File: config.mk
export PLATFORM = asap7
export DESIGN_NAME = hi_setget_bist
export DESIGN_NICKNAME = d
export VERILOG_FILES = /design/src/rtl/hi_setget_bist.sv
export SDC_FILE = /design/constraint.sdc
export NUM_CORES = 1
export LEC_CHECK = 0
export BUFFER_PORTS_ARGS = -buffer_cell BUFx2_ASAP7_75t_R
export CORE_MARGIN = 1
export CORE_UTILIZATION = 42
export CORNER = TC
export DETAILED_ROUTE_END_ITERATION = 10
export GPL_ROUTABILITY_DRIVEN = 0
export PLACE_DENSITY = 0.67
export SLEW_MARGIN = 30
export SYNTH_ARGS = -nofsm -noshare
export SYNTH_HDL_FRONTEND = slang
export SYNTH_SLANG_ARGS = --single-unit
export TNS_END_PERCENT = 100
File: constraint.sdc
# times in ps, capacitances in fF
create_clock -name i_ifclk -period 430 [get_ports i_ifclk]
set_clock_uncertainty 15 [all_clocks]
set_input_delay 43 -clock i_ifclk [delete_from_list [all_inputs] [get_ports i_ifclk]]
set_output_delay 43 -clock i_ifclk [all_outputs]
set_load 5 [all_outputs]
File: src/rtl/hi_setget_bist.sv
// Host-interface set/get self-test master.
// For each terminal: write a pattern to COUNT registers (SET), read them back and
// compare (GET), then read the first register once as a reference and REPEATS
// more times, checking that every read matches it (BB0/BB).
module hi_setget_bist #(
  parameter int NUM_TERMS = 2,
  parameter int TERM_BASE = 0,
  parameter int REG_BASE  = 0,
  parameter int COUNT     = 160,
  parameter int REPEATS   = 10,
  parameter int DATA_W    = 16,
  parameter int TIMEOUT   = 1023
) (
  input  logic              i_ifclk,
  input  logic              i_reset,
  input  logic              i_start,
  input  logic [1:0]        i_pattern_sel,
  input  logic [DATA_W-1:0] i_seed,
  output logic [15:0]       o_term_addr,
  output logic [31:0]       o_reg_addr,
  output logic              o_wr_req,
  output logic [DATA_W-1:0] o_wr_data,
  input  logic              i_wr_ack,
  output logic              o_rd_req,
  input  logic              i_rd_valid,
  input  logic [DATA_W-1:0] i_rd_data,
  output logic              o_busy,
  output logic              o_done,
  output logic              o_pass,
  output logic              o_timeout_err,
  output logic [15:0]       o_err_count,
  output logic [31:0]       o_fail_addr,
  output logic [15:0]       o_fail_term,
  output logic [DATA_W-1:0] o_fail_data
);

  typedef enum logic [2:0] {S_IDLE, S_SET, S_GET, S_BB0, S_BB, S_NXT, S_FIN} state_t;

  state_t            r_state, w_state_nxt;
  logic [31:0]       r_i, r_k, r_tmo_cnt;
  logic [15:0]       r_t;
  logic              r_wr_req, r_rd_req;
  logic [15:0]       r_term_addr;
  logic [31:0]       r_reg_addr;
  logic [DATA_W-1:0] r_wr_data, r_ref, r_seed;
  logic [1:0]        r_sel;
  logic              r_pass, r_timeout_err;
  logic [15:0]       r_err_count;
  logic [31:0]       r_fail_addr;
  logic [15:0]       r_fail_term;
  logic [DATA_W-1:0] r_fail_data;
  logic              w_busy, w_done;

  // Test pattern for index idx; only the low DATA_W bits of idx take part.
  function automatic logic [DATA_W-1:0] f_pattern(input logic [1:0] sel,
                                                  input logic [DATA_W-1:0] seed,
                                                  input logic [31:0] idx);
    logic [DATA_W-1:0] lo;
    lo = idx[DATA_W-1:0];
    case (sel)
      2'd0:    f_pattern = lo;
      2'd1:    f_pattern = ~lo;
      2'd2:    f_pattern = {{(DATA_W-1){1'b0}}, 1'b1} << (idx % 32'(DATA_W));
      default: f_pattern = lo ^ seed;
    endcase
  endfunction

  // Error counter increment that sticks at all-ones.
  function automatic logic [15:0] f_sat_inc(input logic [15:0] v);
    f_sat_inc = (v == 16'hFFFF) ? v : v + 16'd1;
  endfunction

  logic              w_wr_fire, w_rd_fire, w_pend, w_tmo;
  logic              w_last_i, w_last_k, w_last_t, w_mis;
  logic [DATA_W-1:0] w_exp;

  assign w_wr_fire = r_wr_req & i_wr_ack;
  assign w_rd_fire = r_rd_req & i_rd_valid;
  assign w_pend    = r_wr_req | r_rd_req;
  assign w_tmo     = w_pend & ~(w_wr_fire | w_rd_fire) & (r_tmo_cnt == 32'(TIMEOUT));
  assign w_last_i  = (r_i == 32'(COUNT - 1));
  assign w_last_k  = (r_k == 32'(REPEATS - 1));
  assign w_last_t  = (r_t == 16'(NUM_TERMS - 1));
  assign w_exp     = (r_state == S_BB) ? r_ref : f_pattern(r_sel, r_seed, r_i);
  assign w_mis     = w_rd_fire & ((r_state == S_GET) | (r_state == S_BB)) & (i_rd_data != w_exp);

  // State register.
  always_ff @(posedge i_ifclk) begin
    if (i_reset) r_state <= S_IDLE;
    else         r_state <= w_state_nxt;
  end

  // Next-state logic; a timeout aborts any request-issuing phase.
  always_comb begin
    w_state_nxt = r_state;
    case (r_state)
      S_IDLE: if (i_start) w_state_nxt = S_SET;
      S_SET:  if (w_tmo) w_state_nxt = S_FIN;
              else if (w_wr_fire && w_last_i) w_state_nxt = S_GET;
      S_GET:  if (w_tmo) w_state_nxt = S_FIN;
              else if (w_rd_fire && w_last_i) w_state_nxt = S_BB0;
      S_BB0:  if (w_tmo) w_state_nxt = S_FIN;
              else if (w_rd_fire) w_state_nxt = S_BB;
      S_BB:   if (w_tmo) w_state_nxt = S_FIN;
              else if (w_rd_fire && w_last_k) w_state_nxt = S_NXT;
      S_NXT:  w_state_nxt = w_last_t ? S_FIN : S_SET;
      S_FIN:  w_state_nxt = S_IDLE;
      default: w_state_nxt = S_IDLE;
    endcase
  end

  // State-decoded outputs: busy while sequencing, done for the single FIN cycle.
  always_comb begin
    w_busy = 1'b0;
    w_done = 1'b0;
    case (r_state)
      S_IDLE:  ;
      S_FIN:   w_done = 1'b1;
      default: w_busy = 1'b1;
    endcase
  end

  // Bus requests, indices, timeout counter and result capture.
  always_ff @(posedge i_ifclk) begin
    if (i_reset) begin
      r_i <= '0; r_k <= '0; r_t <= '0; r_tmo_cnt <= '0;
      r_wr_req <= 1'b0; r_rd_req <= 1'b0;
      r_term_addr <= '0; r_reg_addr <= '0; r_wr_data <= '0;
      r_ref <= '0; r_seed <= '0; r_sel <= '0;
      r_pass <= 1'b0; r_timeout_err <= 1'b0; r_err_count <= '0;
      r_fail_addr <= '0; r_fail_term <= '0; r_fail_data <= '0;
    end else begin
      // Counts cycles a request has been waiting; any ack/valid restarts it.
      if (!w_pend || w_wr_fire || w_rd_fire) r_tmo_cnt <= '0;
      else                                   r_tmo_cnt <= r_tmo_cnt + 32'd1;
      if (w_tmo) begin
        r_wr_req      <= 1'b0;
        r_rd_req      <= 1'b0;
        r_timeout_err <= 1'b1;
      end
      // err_count still zero means this is the first mismatch of the run.
      if (w_mis) begin
        r_err_count <= f_sat_inc(r_err_count);
        if (r_err_count == 16'd0) begin
          r_fail_addr <= r_reg_addr;
          r_fail_term <= r_term_addr;
          r_fail_data <= i_rd_data;
        end
      end
      case (r_state)
        S_IDLE: if (i_start) begin
          r_i <= '0; r_t <= '0; r_k <= '0;
          r_sel <= i_pattern_sel; r_seed <= i_seed;
          r_pass <= 1'b0; r_timeout_err <= 1'b0; r_err_count <= '0;
          r_fail_addr <= '0; r_fail_term <= '0; r_fail_data <= '0;
        end
        S_SET: if (w_wr_fire) begin
          r_wr_req <= 1'b0;
          r_i      <= w_last_i ? 32'd0 : r_i + 32'd1;
        end else if (!r_wr_req) begin
          r_wr_req    <= 1'b1;
          r_term_addr <= 16'(TERM_BASE) + r_t;
          r_reg_addr  <= 32'(REG_BASE) + r_i;
          r_wr_data   <= f_pattern(r_sel, r_seed, r_i);
        end
        S_GET: if (w_rd_fire) begin
          r_rd_req <= 1'b0;
          r_i      <= w_last_i ? 32'd0 : r_i + 32'd1;
        end else if (!r_rd_req) begin
          r_rd_req    <= 1'b1;
          r_term_addr <= 16'(TERM_BASE) + r_t;
          r_reg_addr  <= 32'(REG_BASE) + r_i;
        end
        S_BB0, S_BB: if (w_rd_fire) begin
          r_rd_req <= 1'b0;
          if (r_state == S_BB0) begin
            r_ref <= i_rd_data;
            r_k   <= '0;
          end else begin
            r_k <= r_k + 32'd1;
          end
        end else if (!r_rd_req) begin
          r_rd_req    <= 1'b1;
          r_term_addr <= 16'(TERM_BASE) + r_t;
          r_reg_addr  <= 32'(REG_BASE);
        end
        S_NXT: if (w_last_t) r_pass <= (r_err_count == 16'd0) && !r_timeout_err;
               else          r_t    <= r_t + 16'd1;
        default: ;
      endcase
    end
  end

  assign o_term_addr   = r_term_addr;
  assign o_reg_addr    = r_reg_addr;
  assign o_wr_req      = r_wr_req;
  assign o_wr_data     = r_wr_data;
  assign o_rd_req      = r_rd_req;
  assign o_busy        = w_busy;
  assign o_done        = w_done;
  assign o_pass        = r_pass;
  assign o_timeout_err = r_timeout_err;
  assign o_err_count   = r_err_count;
  assign o_fail_addr   = r_fail_addr;
  assign o_fail_term   = r_fail_term;
  assign o_fail_data   = r_fail_data;

endmodule
File: asap7_excerpts/config.mk
# Some lines of asap7/config.mk
# A value set with ?= is a default, which the design's own settings replace.
export DONT_USE_CELLS          = *x1p*_ASAP7* *xp*_ASAP7*
export DONT_USE_CELLS          += SDF* ICG*
export MIN_ROUTING_LAYER       ?= M2
export MIN_CLK_ROUTING_LAYER   ?= M4
export MAX_ROUTING_LAYER       ?= M7
File: asap7_excerpts/tech.lef
# Some lines of asap7/lef/asap7_tech_1x_201209.lef
LAYER M2
  TYPE ROUTING ;
  DIRECTION HORIZONTAL ;
  WIDTH 0.018 ;
  PITCH 0.045 0.036 ;
END M2
LAYER M3
  TYPE ROUTING ;
  DIRECTION VERTICAL ;
  PITCH 0.036 ;
  WIDTH 0.018 ;
END M3
LAYER M4
  TYPE ROUTING ;
  DIRECTION HORIZONTAL ;
  PITCH 0.048 ;
  WIDTH 0.024 ;
END M4
LAYER M5
  TYPE ROUTING ;
  DIRECTION VERTICAL ;
  PITCH 0.048 ;
  WIDTH 0.024 ;
END M5
LAYER M6
  TYPE ROUTING ;
  DIRECTION HORIZONTAL ;
  PITCH 0.064 ;
  WIDTH 0.032 ;
END M6
LAYER M7
  TYPE ROUTING ;
  DIRECTION VERTICAL ;
  PITCH 0.064 ;
  WIDTH 0.032 ;
  TYPE ROUTING ;
  DIRECTION VERTICAL ;
END M7
# Some lines of asap7/lef/asap7sc7p5t_28_R_1x_220121a.lef
SITE asap7sc7p5t
  CLASS CORE ;
  SIZE 0.054 BY 0.270 ;
END asap7sc7p5t
File: asap7_excerpts/setRC.tcl
# Some lines of asap7/setRC.tcl
# kohm/um and fF/um, for estimates until the routed wires are extracted.
set_layer_rc -layer M2 -resistance 4.62311E-02 -capacitance 1.84542E-01
set_layer_rc -layer M3 -resistance 3.63251E-02 -capacitance 1.53955E-01
set_layer_rc -layer M4 -resistance 2.03083E-02 -capacitance 1.89434E-01
set_layer_rc -layer M5 -resistance 1.93005E-02 -capacitance 1.71593E-01
set_layer_rc -layer M6 -resistance 1.18619E-02 -capacitance 1.76146E-01
set_layer_rc -layer M7 -resistance 1.25311E-02 -capacitance 1.47030E-01
set_wire_rc -signal -resistance 3.23151E-02 -capacitance 1.73323E-01
set_wire_rc -clock -resistance 5.13971E-02 -capacitance 1.44549E-01
File: asap7_excerpts/cells.lib
/* An excerpt, not the whole library; the values are those that the flow read. Cells: for some kinds
   of gate, the type with the most instances after synthesis of run 1. It also covers part of the
   worst setup path after synthesis of run 1. Some of that path's arcs have their delay table, with
   only the index points near the path's slews and loads. Where several tables fit an arc's edges,
   the slowest sets its delay; tables that set no delay on this path are left out. All files have
   the units and conditions of the first. Other cells, attributes and tables are omitted. */
/* asap7/lib/NLDM/asap7sc7p5t_INVBUF_RVT_TT_nldm_220122.lib.gz */
library (asap7sc7p5t_INVBUF_RVT_TT_nldm_211120) {
  delay_model : table_lookup;
  capacitive_load_unit (1,ff);
  leakage_power_unit : "1pW";
  time_unit : "1ps";
  voltage_unit : "1V";
  nom_temperature : 25;
  nom_voltage : 0.7;
  operating_conditions (PVT_0P7V_25C) {
    process : 1;
    temperature : 25;
    voltage : 0.7;
  }
  lu_table_template (delay_template_7x7_x1) {
    variable_1 : input_net_transition;
    variable_2 : total_output_net_capacitance;
  }
  cell (BUFx2_ASAP7_75t_R) {
    area : 0.0729;
    leakage_power () {
      value : 136.426;
    }
    pin (Y) {
      direction : output;
      function : "A";
      max_capacitance : 92.16;
    }
    pin (A) {
      direction : input;
      capacitance : 0.534279;
    }
  }
  cell (BUFx3_ASAP7_75t_R) {
    area : 0.08748;
    pin (Y) {
      direction : output;
      function : "A";
      max_capacitance : 92.16;
      timing () {
        related_pin : "A";
        timing_sense : positive_unate;
        timing_type : combinational;
        cell_fall (delay_template_7x7_x1) {
          index_1 ("10, 20, 40");
          index_2 ("5.76, 11.52");
          values ( \
            "24.3236, 30.9962", \
            "27.9728, 34.4761", \
            "34.4179, 41.1153" \
          );
        }
      }
    }
    pin (A) {
      direction : input;
      capacitance : 0.62959;
    }
  }
  cell (INVx1_ASAP7_75t_R) {
    area : 0.04374;
    leakage_power () {
      value : 51.1588;
    }
    pin (Y) {
      direction : output;
      function : "!A";
      max_capacitance : 46.08;
    }
    pin (A) {
      direction : input;
      capacitance : 0.619928;
    }
  }
}
/* asap7/lib/NLDM/asap7sc7p5t_SEQ_RVT_TT_nldm_220123.lib */
library (asap7sc7p5t_SEQ_RVT_TT_nldm_220123) {
  lu_table_template (delay_template_7x7) {
    variable_1 : input_net_transition;
    variable_2 : total_output_net_capacitance;
  }
  cell (DFFHQNx1_ASAP7_75t_R) {
    area : 0.2916;
    leakage_power () {
      value : 229.737;
    }
    pin (QN) {
      direction : output;
      function : "IQN";
      max_capacitance : 46.08;
      timing () {
        related_pin : "CLK";
        timing_sense : non_unate;
        timing_type : rising_edge;
        cell_fall (delay_template_7x7) {
          index_1 ("5, 10, 20");
          index_2 ("2.88, 5.76, 11.52");
          values ( \
            "58.9449, 71.3712, 92.0028", \
            "60.6831, 73.1098, 93.7363", \
            "63.9543, 76.3841, 97.0178" \
          );
        }
      }
    }
    pin (CLK) {
      direction : input;
      capacitance : 0.474736;
    }
    pin (D) {
      direction : input;
      capacitance : 0.558822;
    }
    ff (IQN,IQNN) {
      clocked_on : "CLK";
      next_state : "!D";
    }
  }
}
/* asap7/lib/NLDM/asap7sc7p5t_SIMPLE_RVT_TT_nldm_211120.lib.gz */
library (asap7sc7p5t_SIMPLE_RVT_TT_nldm_211120) {
  lu_table_template (delay_template_7x7_x1) {
    variable_1 : input_net_transition;
    variable_2 : total_output_net_capacitance;
  }
  cell (AND2x2_ASAP7_75t_R) {
    area : 0.08748;
    pin (Y) {
      direction : output;
      function : "(A * B)";
      max_capacitance : 92.16;
      timing () {
        related_pin : "B";
        timing_sense : positive_unate;
        timing_type : combinational;
        cell_rise (delay_template_7x7_x1) {
          index_1 ("5, 10");
          index_2 ("1.44, 2.88");
          values ( \
            "19.3874, 22.9997", \
            "21.042, 24.6474" \
          );
        }
      }
    }
    pin (A) {
      direction : input;
      capacitance : 0.483326;
    }
    pin (B) {
      direction : input;
      capacitance : 0.526322;
    }
  }
  cell (AND3x1_ASAP7_75t_R) {
    area : 0.08748;
    leakage_power () {
      value : 100.76;
    }
    pin (Y) {
      direction : output;
      function : "(A * B * C)";
      max_capacitance : 46.08;
    }
    pin (A) {
      direction : input;
      capacitance : 0.589755;
    }
    pin (B) {
      direction : input;
      capacitance : 0.553015;
    }
    pin (C) {
      direction : input;
      capacitance : 0.55229;
    }
  }
  cell (NAND2x1_ASAP7_75t_R) {
    area : 0.08748;
    leakage_power () {
      value : 91.2355;
    }
    pin (Y) {
      direction : output;
      function : "(!A) + (!B)";
      max_capacitance : 46.08;
    }
    pin (A) {
      direction : input;
      capacitance : 0.990183;
    }
    pin (B) {
      direction : input;
      capacitance : 0.990331;
    }
  }
  cell (OR5x1_ASAP7_75t_R) {
    area : 0.11664;
    pin (Y) {
      direction : output;
      function : "(A) + (B) + (C) + (D) + (E)";
      max_capacitance : 46.08;
      timing () {
        related_pin : "D";
        timing_sense : positive_unate;
        timing_type : combinational;
        cell_fall (delay_template_7x7_x1) {
          index_1 ("20, 40");
          index_2 ("1.44, 2.88, 5.76, 11.52");
          values ( \
            "52.3726, 59.6515, 71.5095, 92.0576", \
            "55.9351, 63.1926, 75.0521, 95.6129" \
          );
        }
      }
    }
    pin (A) {
      direction : input;
      capacitance : 0.516661;
    }
    pin (B) {
      direction : input;
      capacitance : 0.469667;
    }
    pin (C) {
      direction : input;
      capacitance : 0.468006;
    }
    pin (D) {
      direction : input;
      capacitance : 0.468636;
    }
    pin (E) {
      direction : input;
      capacitance : 0.505944;
    }
  }
  cell (XOR2x2_ASAP7_75t_R) {
    area : 0.16038;
    pin (Y) {
      direction : output;
      function : "(A * !B) + (!A * B)";
      max_capacitance : 92.16;
      timing () {
        related_pin : "B";
        timing_sense : negative_unate;
        timing_type : combinational;
        when : "A";
        cell_rise (delay_template_7x7_x1) {
          index_1 ("20, 40");
          index_2 ("1.44, 2.88");
          values ( \
            "37.7394, 41.5295", \
            "43.6157, 47.4716" \
          );
        }
      }
    }
    pin (A) {
      direction : input;
      capacitance : 0.920837;
    }
    pin (B) {
      direction : input;
      capacitance : 0.972031;
    }
  }
}
# Yosys cells after proc, flatten, opt, wreduce, memory -nomap -nowiden
# Cells that the tools add are included.
[word_totals] ff_bits=297
[classes] n_addsub=5 eq_ne=32 shift=1 muxes=68 bitwise_logic=14 reduce_logical=30
[ops] op="32-bit 2-to-1 mux" n=16
[ops] op="16-bit 2-to-1 mux" n=19
[ops] op="32-bit one-hot mux with 3 select lines" n=2
[ops] op="32-bit by 1-bit adder with 32-bit output, second input constant" n=3
[ops] op="16-bit one-hot mux with 2 select lines" n=2
[ops] op="32-bit one-hot mux with 2 select lines" n=1
[ops] op="16-bit one-hot mux with 3 select lines" n=1
[ops] op="16-bit by 1-bit adder with 16-bit output, second input constant" n=2
[ops] op="32-bit by 10-bit == test with 1-bit output, second input constant" n=1
[ops] op="32-bit by 4-bit == test with 1-bit output, second input constant" n=1
[ops] op="32-bit by 8-bit == test with 1-bit output, second input constant" n=1
[ops] op="3-bit 2-to-1 mux" n=10
[ops] op="2-bit inequality test, second input constant" n=14
[ops] op="3-bit one-hot mux with 6 select lines" n=1
[ops] op="16-bit by 1-bit == test with 1-bit output, second input constant" n=1
[ops] op="16-bit == test, second input constant" n=1
[ops] op="16-bit zero test" n=1
[ops] op="16-bit inequality test" n=1
[ops] op="16-bit NOT" n=1
[ops] op="1-bit by 4-bit left shift with 16-bit output, first input constant" n=1
[ops] op="16-bit bitwise XOR" n=1
[ops] op="1-bit 2-to-1 mux" n=15
[ops] op="3-bit AND reduction" n=5
[ops] op="5-bit AND reduction" n=2
[ops] op="other kinds (23)" n=47

# Longest topological paths before layout
# Gate-level depths: netlist of run 1.
[logic_depth] ltp_word=9 depth_mapped=13 ltp_nobuf=9

# Worst setup path after synthesis of run 1
# No wires, ideal clock.
[synth_path] path_kind="register to register" from="register r_i[2]" to="register r_i[30]" arrival_time_ps=464.3 setup_slack_ps=-66.5 path_stages_with_launch=9 n_path_buf=1 path_cell_list="DFFHQNx1 BUFx3 OR5x1 OR5x1 OR5x1 OR5x1 OR5x1 XOR2x2 AND2x2"
[synth_via] elab_chain_len=4 word_cells_on_any_way=6
[synth_lines] element="start: declaration" line="40" rtl="logic [31:0] r_i, r_k, r_tmo_cnt;"
[synth_lines] element="start signal: assignment" line="159" rtl="r_i <= w_last_i ? 32'd0 : r_i + 32'd1;"
[synth_lines] element="start signal: assignment" line="168" rtl="r_i <= w_last_i ? 32'd0 : r_i + 32'd1;"
[synth_lines] element="32-bit by 1-bit adder with 32-bit output / 32-bit by 8-bit == test with 1-bit output (equally long branches)" line="159, 168, 81"
[synth_lines] element="32-bit 2-to-1 mux *" line="159, 168"
[synth_lines] element="32-bit 2-to-1 mux (on tied branches)" line="166, 157"
[synth_lines] element="32-bit one-hot mux with 3 select lines *" line="150" rtl="case (r_state)"
# Mark *: on every way between the ends. The rest lies on a longest branch, timed or not. The select of a mux whose other input is x is not followed.
# A chain may end at the register's enable or synchronous reset.

# Worst setup path after layout of run 1
[layout_path] from="register r_i[0]" to="register r_fail_addr[7], in the netlist o_fail_addr[7]"
[layout_via] elab_chain_len=8 word_cells_on_any_way=10
[layout_lines] element="16-bit bitwise XOR (tied with other cells)" line="64" rtl="default: f_pattern = lo ^ seed;"
[layout_lines] element="16-bit one-hot mux with 3 select lines *" line="60" rtl="case (sel)"
[layout_lines] element="16-bit 2-to-1 mux *" line="84" rtl="assign w_exp = (r_state == S_BB) ? r_ref : f_pattern(r_sel, r_seed, r_i);"
[layout_lines] element="16-bit inequality test *" line="85" rtl="assign w_mis = w_rd_fire & ((r_state == S_GET) | (r_state == S_BB)) & (i_rd_data != w_exp);"
[layout_lines] element="1-bit bitwise AND *" line="85"
[layout_lines] element="32-bit 2-to-1 mux *" line="142" rtl="if (w_mis) begin"
[layout_lines] element="32-bit 2-to-1 mux" line="151" rtl="S_IDLE: if (i_start) begin"
[layout_lines] element="32-bit 2-to-1 mux *" line="150"
[layout_lines] element="end signal: assignment" line="145" rtl="r_fail_addr <= r_reg_addr;"
[layout_lines] element="end: declaration" line="49" rtl="logic [31:0] r_fail_addr;"
# Mark *: on every way between the ends. The rest lies on a longest branch, timed or not.

# Use of the excerpt's cells after synthesis of run 1
[synth_cells_by_type] lib_cell="DFFHQNx1" n=297 area_um2=86.605
[synth_cells_by_type] lib_cell="AND3x1" n=240 area_um2=20.995
[synth_cells_by_type] lib_cell="INVx1" n=208 area_um2=9.098
[synth_cells_by_type] lib_cell="BUFx2" n=122 area_um2=8.894
[synth_cells_by_type] lib_cell="NAND2x1" n=119 area_um2=10.410
[synth_cells_by_type] lib_cell="AND2x2" n=48 area_um2=4.199
[synth_cells_by_type] lib_cell="OR5x1" n=31 area_um2=3.616
[synth_cells_by_type] lib_cell="XOR2x2" n=28 area_um2=4.491
[synth_cells_by_type] lib_cell="BUFx3" n=1 area_um2=0.087
[synth_cells_by_type] lib_cell="other types (27)" n=691 area_um2=73.600
[synth_cells_by_type] lib_cell="all cells" n=1785 area_um2=221.995

# Worst setup path after synthesis of run 1, arc by arc
# No wires, ideal clock.
[synth_launch] path_kind="register to register" launch_clock_arrival_ps=0.0
[synth_path_arcs] lib_cell="DFFHQNx1" pins="CLK to QN" edge_in_out="rise to fall" input_transition_ps=0.0 load_fF=3.25 arc_delay_ps=58.8
[synth_path_arcs] lib_cell="BUFx3" pins="A to Y" edge_in_out="fall to fall" input_transition_ps=37.3 load_fF=7.14 arc_delay_ps=35.1
[synth_path_arcs] lib_cell="OR5x1" pins="C to Y" edge_in_out="fall to fall" input_transition_ps=21.1 load_fF=3.62 arc_delay_ps=61.2
[synth_path_arcs] lib_cell="OR5x1" pins="D to Y" edge_in_out="fall to fall" input_transition_ps=36.3 load_fF=2.12 arc_delay_ps=58.7
[synth_path_arcs] lib_cell="OR5x1" pins="E to Y" edge_in_out="fall to fall" input_transition_ps=26.4 load_fF=3.52 arc_delay_ps=63.9
[synth_path_arcs] lib_cell="OR5x1" pins="E to Y" edge_in_out="fall to fall" input_transition_ps=35.8 load_fF=3.62 arc_delay_ps=65.8
[synth_path_arcs] lib_cell="OR5x1" pins="D to Y" edge_in_out="fall to fall" input_transition_ps=36.4 load_fF=3.01 arc_delay_ps=63.1
[synth_path_arcs] lib_cell="XOR2x2" pins="B to Y" edge_in_out="fall to rise" input_transition_ps=32.5 load_fF=0.53 arc_delay_ps=39.0
[synth_path_arcs] lib_cell="AND2x2" pins="B to Y" edge_in_out="rise to rise" input_transition_ps=9.4 load_fF=0.56 arc_delay_ps=18.6
[synth_capture] arrival_time_ps=464.3 required_time_ps=397.8 setup_slack_ps=-66.5

==> flow_summary.html, run 1 <==
<table>
<tr><th>Metric</th><th>Value</th></tr>
<tr><th colspan="2">Outcome</th></tr>
<tr><td>Outcome</td><td>finished with violations</td></tr>
<tr><td>Failing checks</td><td>setup timing</td></tr>
<tr><th colspan="2">Timing</th></tr>
<tr><td>Count of endpoints failing setup in the final report</td><td>81</td></tr>
<tr><td>Setup repair after global routing missed its margin</td><td>yes</td></tr>
<tr><td>Final period demand of the worst path</td><td>between 400 and 500 ps</td></tr>
<tr><td>Final Worst Setup Slack</td><td>-28.5 ps</td></tr>
<tr><td>Tightest slew margin relative to the limit</td><td>around 25%</td></tr>
<tr><td>Maximum clock frequency</td><td>roughly 2.2 GHz</td></tr>
<tr><td>Total Neg Setup Slack</td><td>-1489 ps</td></tr>
<tr><td>Slew @ Worst Pin</td><td>approximately 240 ps</td></tr>
<tr><td>Final Hold Viols</td><td>0</td></tr>
<tr><td>Share of the clock period used by the worst path after layout</td><td>107%</td></tr>
<tr><td>Final number of max-transition violations</td><td>0</td></tr>
<tr><th colspan="2">Clocking</th></tr>
<tr><td>Clock buffer depth</td><td>3</td></tr>
<tr><td>Clock tree from TritonCTS</td><td>done</td></tr>
<tr><td>Clock latency reported for the late side of the worst-skew pair</td><td>89 ps</td></tr>
<tr><td>Sinks on Clock Net</td><td>297</td></tr>
<tr><td>Number of clock buffers inserted by TritonCTS</td><td>18</td></tr>
<tr><td>Clock H-tree levels</td><td>1</td></tr>
<tr><td>Worst-path clk slew</td><td>16 ps</td></tr>
<tr><td>Buffer cell driving the clock tree root</td><td>BUFx8_ASAP7_75t_R</td></tr>
<tr><th colspan="2">Layout</th></tr>
<tr><td>Ratio of cells with drive above 1 in the final layout</td><td>36.9%</td></tr>
<tr><td>Finished layout cell area</td><td>about 270 µm²</td></tr>
<tr><td>Final Non-Filler Cells</td><td>between 2,000 and 2,500</td></tr>
<tr><td>Most frequent cells in the layout</td><td>DFFHQNx1_ASAP7_75t_R (297), BUFx2_ASAP7_75t_R (261), AND3x1_ASAP7_75t_R (240)</td></tr>
<tr><td>Antenna Cells</td><td>0</td></tr>
<tr><td>Final core utilization</td><td>approximately half</td></tr>
<tr><td>P&amp;R area growth vs syn</td><td>19.4%</td></tr>
<tr><td>Number of nets at the end of the flow</td><td>2,163</td></tr>
<tr><td>Most common cell after layout, fill and taps aside</td><td>DFFHQNx1_ASAP7_75t_R</td></tr>
<tr><th colspan="2">Floorplan</th></tr>
<tr><td>Placeable core region</td><td>roughly 520 µm²</td></tr>
<tr><td>Core Rows</td><td>84</td></tr>
<tr><td>Initial core utilization</td><td>a little over two fifths</td></tr>
<tr><td>Number of primary I/O pins</td><td>roughly 190</td></tr>
<tr><td>Chip height</td><td>roughly 25 µm</td></tr>
<tr><td>Die ar.</td><td>roughly 620 µm²</td></tr>
<tr><td>Width of the die</td><td>between 20 and 25 µm</td></tr>
<tr><th colspan="2">Drt</th></tr>
<tr><td>Sum of M3 wire segment lengths after detailed routing</td><td>around 2.6 mm</td></tr>
<tr><td>Average via count per standard cell</td><td>between 7 and 8</td></tr>
<tr><td>Wire length per cell</td><td>2.36 µm</td></tr>
<tr><td>Number of detailed-route iterations in the first pass</td><td>4</td></tr>
<tr><td>Number of design rule violations left after detail routing</td><td>0</td></tr>
<tr><td>WL final</td><td>5.44 mm</td></tr>
<tr><td>DR vias</td><td>17,700</td></tr>
<tr><td>Wire length on M2</td><td>2.13 mm</td></tr>
<tr><td>WL M4</td><td>~620 µm</td></tr>
<tr><td>Count of routing violations after the opening detailed-route iteration</td><td>~440</td></tr>
<tr><td>Routed Antenna Nets</td><td>0</td></tr>
<tr><th colspan="2">Logic synthesis</th></tr>
<tr><td>Proportion of synthesized flip-flops having asynchronous set or reset</td><td>0%</td></tr>
<tr><td>Post-synth top area share</td><td>~39%</td></tr>
<tr><td>Largest area contributor in the netlist</td><td>DFFHQNx1_ASAP7_75t_R</td></tr>
<tr><td>Number of distinct library cells after synthesis</td><td>36</td></tr>
<tr><td>Post-synthesis cell area</td><td>approximately 220 µm²</td></tr>
<tr><td>Sequential fraction of the synthesis area</td><td>between 30% and 40%</td></tr>
<tr><td>YS warnings</td><td>1</td></tr>
<tr><td>Leading post-synthesis cells by cell area</td><td>DFFHQNx1_ASAP7_75t_R (39%), AND3x1_ASAP7_75t_R (9.5%), NAND2x1_ASAP7_75t_R (4.7%)</td></tr>
<tr><td>Cells after Synth</td><td>approximately 1,800</td></tr>
<tr><td>Mean cell area of the mapped netlist</td><td>between 0.1 and 0.15 µm²</td></tr>
<tr><td>Predominant post-synthesis flop cell</td><td>DFFHQNx1_ASAP7_75t_R</td></tr>
<tr><td>Number of synthesized register bits</td><td>~300</td></tr>
<tr><td>Synthesized Nets</td><td>about 1,800</td></tr>
<tr><th colspan="2">Power</th></tr>
<tr><td>VDD IR max</td><td>~4.9 mV</td></tr>
<tr><td>Total power draw</td><td>approximately 2.7 mW</td></tr>
<tr><td>Leakage power</td><td>277 nW</td></tr>
<tr><td>Power density relative to cell area</td><td>about 10,000 mW/mm²</td></tr>
<tr><th colspan="2">GRT</th></tr>
<tr><td>Number of global-route vias before repair</td><td>roughly 16,000</td></tr>
<tr><td>Maximum number of pins on one net before global-route repair</td><td>76</td></tr>
<tr><td>Total congestion overflow</td><td>0</td></tr>
<tr><td>First-pass GRT wire length</td><td>between 8 and 9 mm</td></tr>
<tr><td>GRT Overall Usage</td><td>approximately a tenth</td></tr>
<tr><th colspan="2">Worst setup path</th></tr>
<tr><td>Data required time at the worst endpoint</td><td>just under 500 ps</td></tr>
<tr><td>Max FO, Critical Path</td><td>12</td></tr>
<tr><td>Family with the most delay on the worst path</td><td>simple AND/OR/NAND/NOR gates</td></tr>
<tr><td>Type of the worst setup path</td><td>reg -&gt; reg</td></tr>
<tr><td>Cell repeated most along the worst path</td><td>BUFx6f_ASAP7_75t_R</td></tr>
<tr><td>Library cell contributing the largest single delay on the critical path</td><td>DFFHQNx1_ASAP7_75t_R</td></tr>
<tr><td>Cell-by-cell listing of the critical path</td><td>BUFx3 &gt; BUFx6f &gt; OR5x1 &gt; BUFx3 &gt; AOI211x1 &gt; OR5x1 &gt; OA31x2 &gt; AND5x2 &gt; AO21x2 &gt; BUFx6f &gt; BUFx6f &gt; AND3x1 &gt; AO21x1</td></tr>
<tr><td>Delay of the slowest cell on the worst path</td><td>between 50 and 60 ps</td></tr>
<tr><td>Type of element launching the critical path</td><td>flip-flop</td></tr>
<tr><td>Critical path endpoint category</td><td>flip-flop</td></tr>
<tr><td>Arr. time, crit path</td><td>approximately 520 ps</td></tr>
<tr><td>Buffering stage count on the worst path with inverters included</td><td>5</td></tr>
<tr><th colspan="2">Placement</th></tr>
<tr><td>Cells after DPL</td><td>around 2,200</td></tr>
<tr><td>Port bufs</td><td>around 190</td></tr>
<tr><td>Detail Placement HPWL</td><td>between 3 and 4 mm</td></tr>
<tr><td>Standard cell area after detailed placement</td><td>246 µm²</td></tr>
<tr><th colspan="2">Worst hold path</th></tr>
<tr><td>Class of the most critical hold timing path</td><td>in -&gt; reg</td></tr>
<tr><th colspan="2">Job</th></tr>
<tr><td>Max-capacitance violation count</td><td>0</td></tr>
</table>
final timing paths:
path                 from              to  slack, ps  cells past startpoint
max                r_i[0]  o_fail_addr[7]        -29                     13
min          i_rd_data[8]  o_fail_data[8]          3                      4
max reg2reg        r_i[0]  o_fail_addr[7]        -29                     13
min reg2reg  o_wr_data[5]    o_wr_data[5]         44                      1
cells in the mapped netlist, types with 2 or more instances:
library cell / count
AND2x2_ASAP7_75t_R: 48
OAI21x1_ASAP7_75t_R: 42
BUFx2_ASAP7_75t_R: 122
DFFHQNx1_ASAP7_75t_R: 297
AO32x1_ASAP7_75t_R: 3
NAND3x1_ASAP7_75t_R: 2
MAJx2_ASAP7_75t_R: 2
AND5x1_ASAP7_75t_R: 23
AO221x1_ASAP7_75t_R: 8
XNOR2x2_ASAP7_75t_R: 11
AO211x2_ASAP7_75t_R: 4
OR3x1_ASAP7_75t_R: 111
AOI211x1_ASAP7_75t_R: 22
OA31x2_ASAP7_75t_R: 7
OA22x2_ASAP7_75t_R: 5
NAND2x1_ASAP7_75t_R: 119
AND4x1_ASAP7_75t_R: 41
NOR2x1_ASAP7_75t_R: 48
OR2x2_ASAP7_75t_R: 54
NOR3x1_ASAP7_75t_R: 5
OA21x2_ASAP7_75t_R: 63
AO31x2_ASAP7_75t_R: 4
AND3x1_ASAP7_75t_R: 240
XOR2x2_ASAP7_75t_R: 28
OR4x1_ASAP7_75t_R: 43
OR5x1_ASAP7_75t_R: 31
AO21x1_ASAP7_75t_R: 99
AOI21x1_ASAP7_75t_R: 19
INVx1_ASAP7_75t_R: 208
OA211x2_ASAP7_75t_R: 70
where the power goes:
part           total, mW  switching [mW]  internal, mW
clock network      0.642           0.287         0.355
logic               1.05           0.594         0.451
registers          0.964          0.0346         0.929
state kept, by name (all words and copies together), names as in the netlist, 2 cells and up:
name         count
o_reg_addr      32
o_fail_term     16
o_term_addr     16
o_fail_data     16
r_tmo_cnt       32
r_seed          16
r_t             16
r_sel            2
o_wr_data       16
o_err_count     16
o_fail_addr     32
r_i             32
r_ref           16
r_state          3
r_k             32
kinds of logic after synthesis:
logic type	after synthesis	share of synthesized area, %
buffers and inverters	333	8.24
AND/OR/NAND/NOR	765	31.6
flip-flops	297	39.0
AO/OA/AOI/OAI	349	18.2
adder cells (fa/ha/maj)	2	0.118
XOR/XNOR	39	2.82
metrics by stage:
| step | worst slack (ps) | hold slack [ps] |
|---|---|---|
| floorplan | -60.6 | 41.4 |
| global placement | -46.4 | 43.6 |
| detailed placement | -51.0 | 43.0 |
| CTS | -23.5 | 0.0489 |
| global route | -37.5 | 0.143 |
| finish | -28.5 | 3.01 |
timing repair:
action,CTS,global route
gates resized for setup,37,23
hold buffers,60,6
pin swaps,55,26
endpoints found under the setup margin,86,88
hold endpoints to repair,60,6
cloned,4,3
setup buffers,28,15
tightest hold or removal path, stage by stage:
cell and delay, ps:
BUFx2_ASAP7_75t_R 15, BUFx2_ASAP7_75t_R 22, AND3x1_ASAP7_75t_R 18, AO21x1_ASAP7_75t_R 20
cell type report:
| class | count | area (µm²) |
|---|---|---|
| Multi-Input combinational cell | 1155 | 118 |
| Clock buffer | 30 | 7.35 |
| Timing Repair Buffer | 443 | 38.5 |
| Clock inverter | 1 | 0.0729 |
| Inverter | 209 | 9.26 |
| Fill cell | 2708 | 255 |
| Tap cell | 168 | 4.90 |
| Sequential cell | 297 | 86.6 |
per-layer routing:
layer  up-vias  global-route usage (%)  share of wire (%)
M7           -                       0                  0
M6           0                       0                  0
M5           0                    1.63                2.2
M4         125                    2.86                 11
M3        1117                    20.2                 47
M2        9573                    24.4                 39
M1        6886                       -                  -
(Power assumes the default switching activity.)
==> run 2: changes to the inputs <==
- CELL_PAD_IN_SITES_DETAIL_PLACEMENT: default -> 1
- CELL_PAD_IN_SITES_GLOBAL_PLACEMENT: default -> 2
- CORE_UTILIZATION: 42 -> 35
- PLACE_DENSITY: 0.67 -> 0.81
- REMOVE_ABC_BUFFERS: default -> 1
==> run 2 against run 1 <==
Clock power is 2% higher; the run still ends with setup timing unresolved; non-clock buffer count rose by 13; first-iteration DRC count is 15% lower; sequential cell count unchanged.
==> flow_summary.html, run 2 (synthesis results as in run 1) <==
<table>
<tr><th>Metric</th><th>Value</th></tr>
<tr><th colspan="2">Drt</th></tr>
<tr><td>WL final</td><td>slightly below 6 mm</td></tr>
<tr><td>DR vias</td><td>between 15,000 and 20,000</td></tr>
<tr><td>WL M4</td><td>roughly 470 µm</td></tr>
<tr><td>Wire length per cell</td><td>roughly 2.5 µm</td></tr>
<tr><td>Average via count per standard cell</td><td>approximately 7.5</td></tr>
<tr><td>Number of detailed-route iterations in the first pass</td><td>4</td></tr>
<tr><td>Number of design rule violations left after detail routing</td><td>0</td></tr>
<tr><td>Wire length on M2</td><td>2.47 mm</td></tr>
<tr><td>Count of routing violations after the opening detailed-route iteration</td><td>~370</td></tr>
<tr><td>Sum of M3 wire segment lengths after detailed routing</td><td>approximately 2.8 mm</td></tr>
<tr><td>Routed Antenna Nets</td><td>0</td></tr>
<tr><th colspan="2">Timing</th></tr>
<tr><td>Setup repair after global routing missed its margin</td><td>yes</td></tr>
<tr><td>Maximum clock frequency</td><td>2.17 GHz</td></tr>
<tr><td>Final number of max-transition violations</td><td>0</td></tr>
<tr><td>Final Hold Viols</td><td>0</td></tr>
<tr><td>Slew @ Worst Pin</td><td>202 ps</td></tr>
<tr><td>Final period demand of the worst path</td><td>461 ps</td></tr>
<tr><td>Total Neg Setup Slack</td><td>-1966 ps</td></tr>
<tr><td>Count of endpoints failing setup in the final report</td><td>84</td></tr>
<tr><td>Tightest slew margin relative to the limit</td><td>a little under two fifths</td></tr>
<tr><td>Share of the clock period used by the worst path after layout</td><td>107%</td></tr>
<tr><td>Final Worst Setup Slack</td><td>-30.7 ps</td></tr>
<tr><th colspan="2">Outcome</th></tr>
<tr><td>Failing checks</td><td>setup timing</td></tr>
<tr><td>Outcome</td><td>finished with violations</td></tr>
<tr><th colspan="2">Floorplan</th></tr>
<tr><td>Die ar.</td><td>~740 µm²</td></tr>
<tr><td>Core Rows</td><td>between 90 and 100</td></tr>
<tr><td>Chip height</td><td>between 20 and 30 µm</td></tr>
<tr><td>Width of the die</td><td>between 20 and 30 µm</td></tr>
<tr><td>Initial core utilization</td><td>35.6%</td></tr>
<tr><td>Number of primary I/O pins</td><td>between 150 and 200</td></tr>
<tr><td>Placeable core region</td><td>around 620 µm²</td></tr>
<tr><th colspan="2">GRT</th></tr>
<tr><td>GRT Overall Usage</td><td>a little over 9%</td></tr>
<tr><td>Maximum number of pins on one net before global-route repair</td><td>86</td></tr>
<tr><td>Total congestion overflow</td><td>0</td></tr>
<tr><td>First-pass GRT wire length</td><td>around 9.0 mm</td></tr>
<tr><td>Number of global-route vias before repair</td><td>16,600</td></tr>
<tr><th colspan="2">Clocking</th></tr>
<tr><td>Buffer cell driving the clock tree root</td><td>BUFx8_ASAP7_75t_R</td></tr>
<tr><td>Sinks on Clock Net</td><td>between 200 and 300</td></tr>
<tr><td>Clock tree from TritonCTS</td><td>done</td></tr>
<tr><td>Clock H-tree levels</td><td>1</td></tr>
<tr><td>Number of clock buffers inserted by TritonCTS</td><td>19</td></tr>
<tr><td>Worst-path clk slew</td><td>about 16 ps</td></tr>
<tr><td>Clock buffer depth</td><td>3</td></tr>
<tr><td>Clock latency reported for the late side of the worst-skew pair</td><td>between 90 and 100 ps</td></tr>
<tr><th colspan="2">Worst setup path</th></tr>
<tr><td>Path depth of the worst reg2reg path</td><td>13</td></tr>
<tr><td>Critical path endpoint category</td><td>flip-flop</td></tr>
<tr><td>Data required time at the worst endpoint</td><td>approximately 490 ps</td></tr>
<tr><td>Type of the worst setup path</td><td>reg -&gt; reg</td></tr>
<tr><td>Type of element launching the critical path</td><td>flip-flop</td></tr>
<tr><td>Slack of the worst reg-to-reg path</td><td>-31 ps</td></tr>
<tr><td>Worst reg2reg startpoint</td><td>r_i[2]</td></tr>
<tr><td>Arr. time, crit path</td><td>519 ps</td></tr>
<tr><td>Max FO, Critical Path</td><td>10</td></tr>
<tr><td>Start point of the critical path</td><td>r_i[2]</td></tr>
<tr><td>R2r endpoint</td><td>o_fail_term[7]</td></tr>
<tr><th colspan="2">Power</th></tr>
<tr><td>Power density relative to cell area</td><td>10,000 mW/mm²</td></tr>
<tr><td>Leakage power</td><td>281 nW</td></tr>
<tr><td>VDD IR max</td><td>a little over 5 mV</td></tr>
<tr><th colspan="2">Layout</th></tr>
<tr><td>Antenna Cells</td><td>0</td></tr>
<tr><td>P&amp;R area growth vs syn</td><td>21.0%</td></tr>
<tr><td>Fill cell count</td><td>between 3,000 and 4,000</td></tr>
<tr><td>Most frequent cells in the layout</td><td>DFFHQNx1_ASAP7_75t_R (296), BUFx2_ASAP7_75t_R (253), AND3x1_ASAP7_75t_R (240)</td></tr>
<tr><td>Number of nets at the end of the flow</td><td>about 2,200</td></tr>
<tr><td>Most common cell after layout, fill and taps aside</td><td>DFFHQNx1_ASAP7_75t_R</td></tr>
<tr><td>Ratio of cells with drive above 1 in the final layout</td><td>~37%</td></tr>
<tr><th colspan="2">Worst hold path</th></tr>
<tr><td>Hold endpoint</td><td>r_seed[10]</td></tr>
<tr><td>Class of the most critical hold timing path</td><td>in -&gt; reg</td></tr>
<tr><td>Worst Min Path Start</td><td>i_seed[10]</td></tr>
<tr><td>Hold Crit Depth</td><td>4</td></tr>
<tr><th colspan="2">Job</th></tr>
<tr><td>Max-capacitance violation count</td><td>0</td></tr>
<tr><th colspan="2">Placement</th></tr>
<tr><td>Detail Placement HPWL</td><td>approximately 4.3 mm</td></tr>
<tr><td>Port bufs</td><td>approximately 190</td></tr>
<tr><td>Worst slack at placement</td><td>-38.5 ps</td></tr>
</table>
run 2: area by class of cell:
class / instances / area (µm²) / area share (%)
sequential: 297 / 86.6 / 32.3
clock inverter: 7 / 1.14 / 0.423
tap: 231 / 6.74 / 2.51
inverter: 209 / 9.26 / 3.45
clock buffer: 26 / 6.87 / 2.56
multi-input combinational: 1155 / 118 / 44.0
timing repair buffer: 456 / 39.7 / 14.8
run 2: metrics by stage:
stage          cell area (µm²)  util [%]  cells  total power [mW]  hold slack, ps
2_1_floorplan              213         -   1661              1.67            22.7
3_3_place_gp               248      39.8   2231              1.97            43.8
3_5_place_dp               248      39.8   2231              1.97            43.7
4_1_cts                    267      42.8   2369              2.69            2.54
5_1_grt                    269      43.1   2381              2.77            3.89
6_report                   269      43.1   2381              2.69            7.56
run 2: how the worst max path moves through the flow:
stage	endpoint	cells after the start	slack [ps]
final	o_fail_term[7]	13	-31
after global placement	r_i[31]	10	-32
after floorplan	o_fail_addr[0]	9	-287
after detailed placement	r_i[31]	10	-39
after global routing	o_fail_term[11]	12	-39
after CTS	r_i[31]	10	-27
run 2: power breakdown:
group | switching [mW] | total, mW | leakage [nW] | internal [mW]
clock network | 0.312 | 0.657 | 11.6 | 0.345
registers | 0.0392 | 0.969 | 65.3 | 0.929
logic | 0.603 | 1.07 | 204 | 0.465
run 2: layer usage:
| layer | global-route usage (%) | vias up | part of all wire [%] |
|---|---|---|---|
| M7 | 0 | - | 0 |
| M6 | 0 | 0 | 0 |
| M5 | 1.57 | 0 | 2.5 |
| M4 | 1.97 | 134 | 8.0 |
| M3 | 18.8 | 839 | 48 |
| M2 | 22.5 | 10100 | 42 |
| M1 | - | 6915 | - |
run 2: worst max-delay path, stage by stage, from the launching register on:
cell,delay [ps]
DFFHQNx1_ASAP7_75t_R,55
BUFx3_ASAP7_75t_R,28
BUFx6f_ASAP7_75t_R,23
INVx1_ASAP7_75t_R,16
AND4x1_ASAP7_75t_R,37
AO221x1_ASAP7_75t_R,38
OA21x2_ASAP7_75t_R,28
XNOR2x2_ASAP7_75t_R,25
AND5x2_ASAP7_75t_R,46
AO21x2_ASAP7_75t_R,35
BUFx6f_ASAP7_75t_R,26
BUFx12f_ASAP7_75t_R,18
AND3x1_ASAP7_75t_R,25
AO21x1_ASAP7_75t_R,17
run 2: what timing repair did:
action / in CTS / in global routing
endpoints found under the hold margin: 57 / 0
pin swaps: 47 / 21
setup buffers: 37 / 11
resized for setup: 61 / 15
setup endpoints to repair: 91 / 93
hold buffers: 61 / 0
cloned: 7 / 1
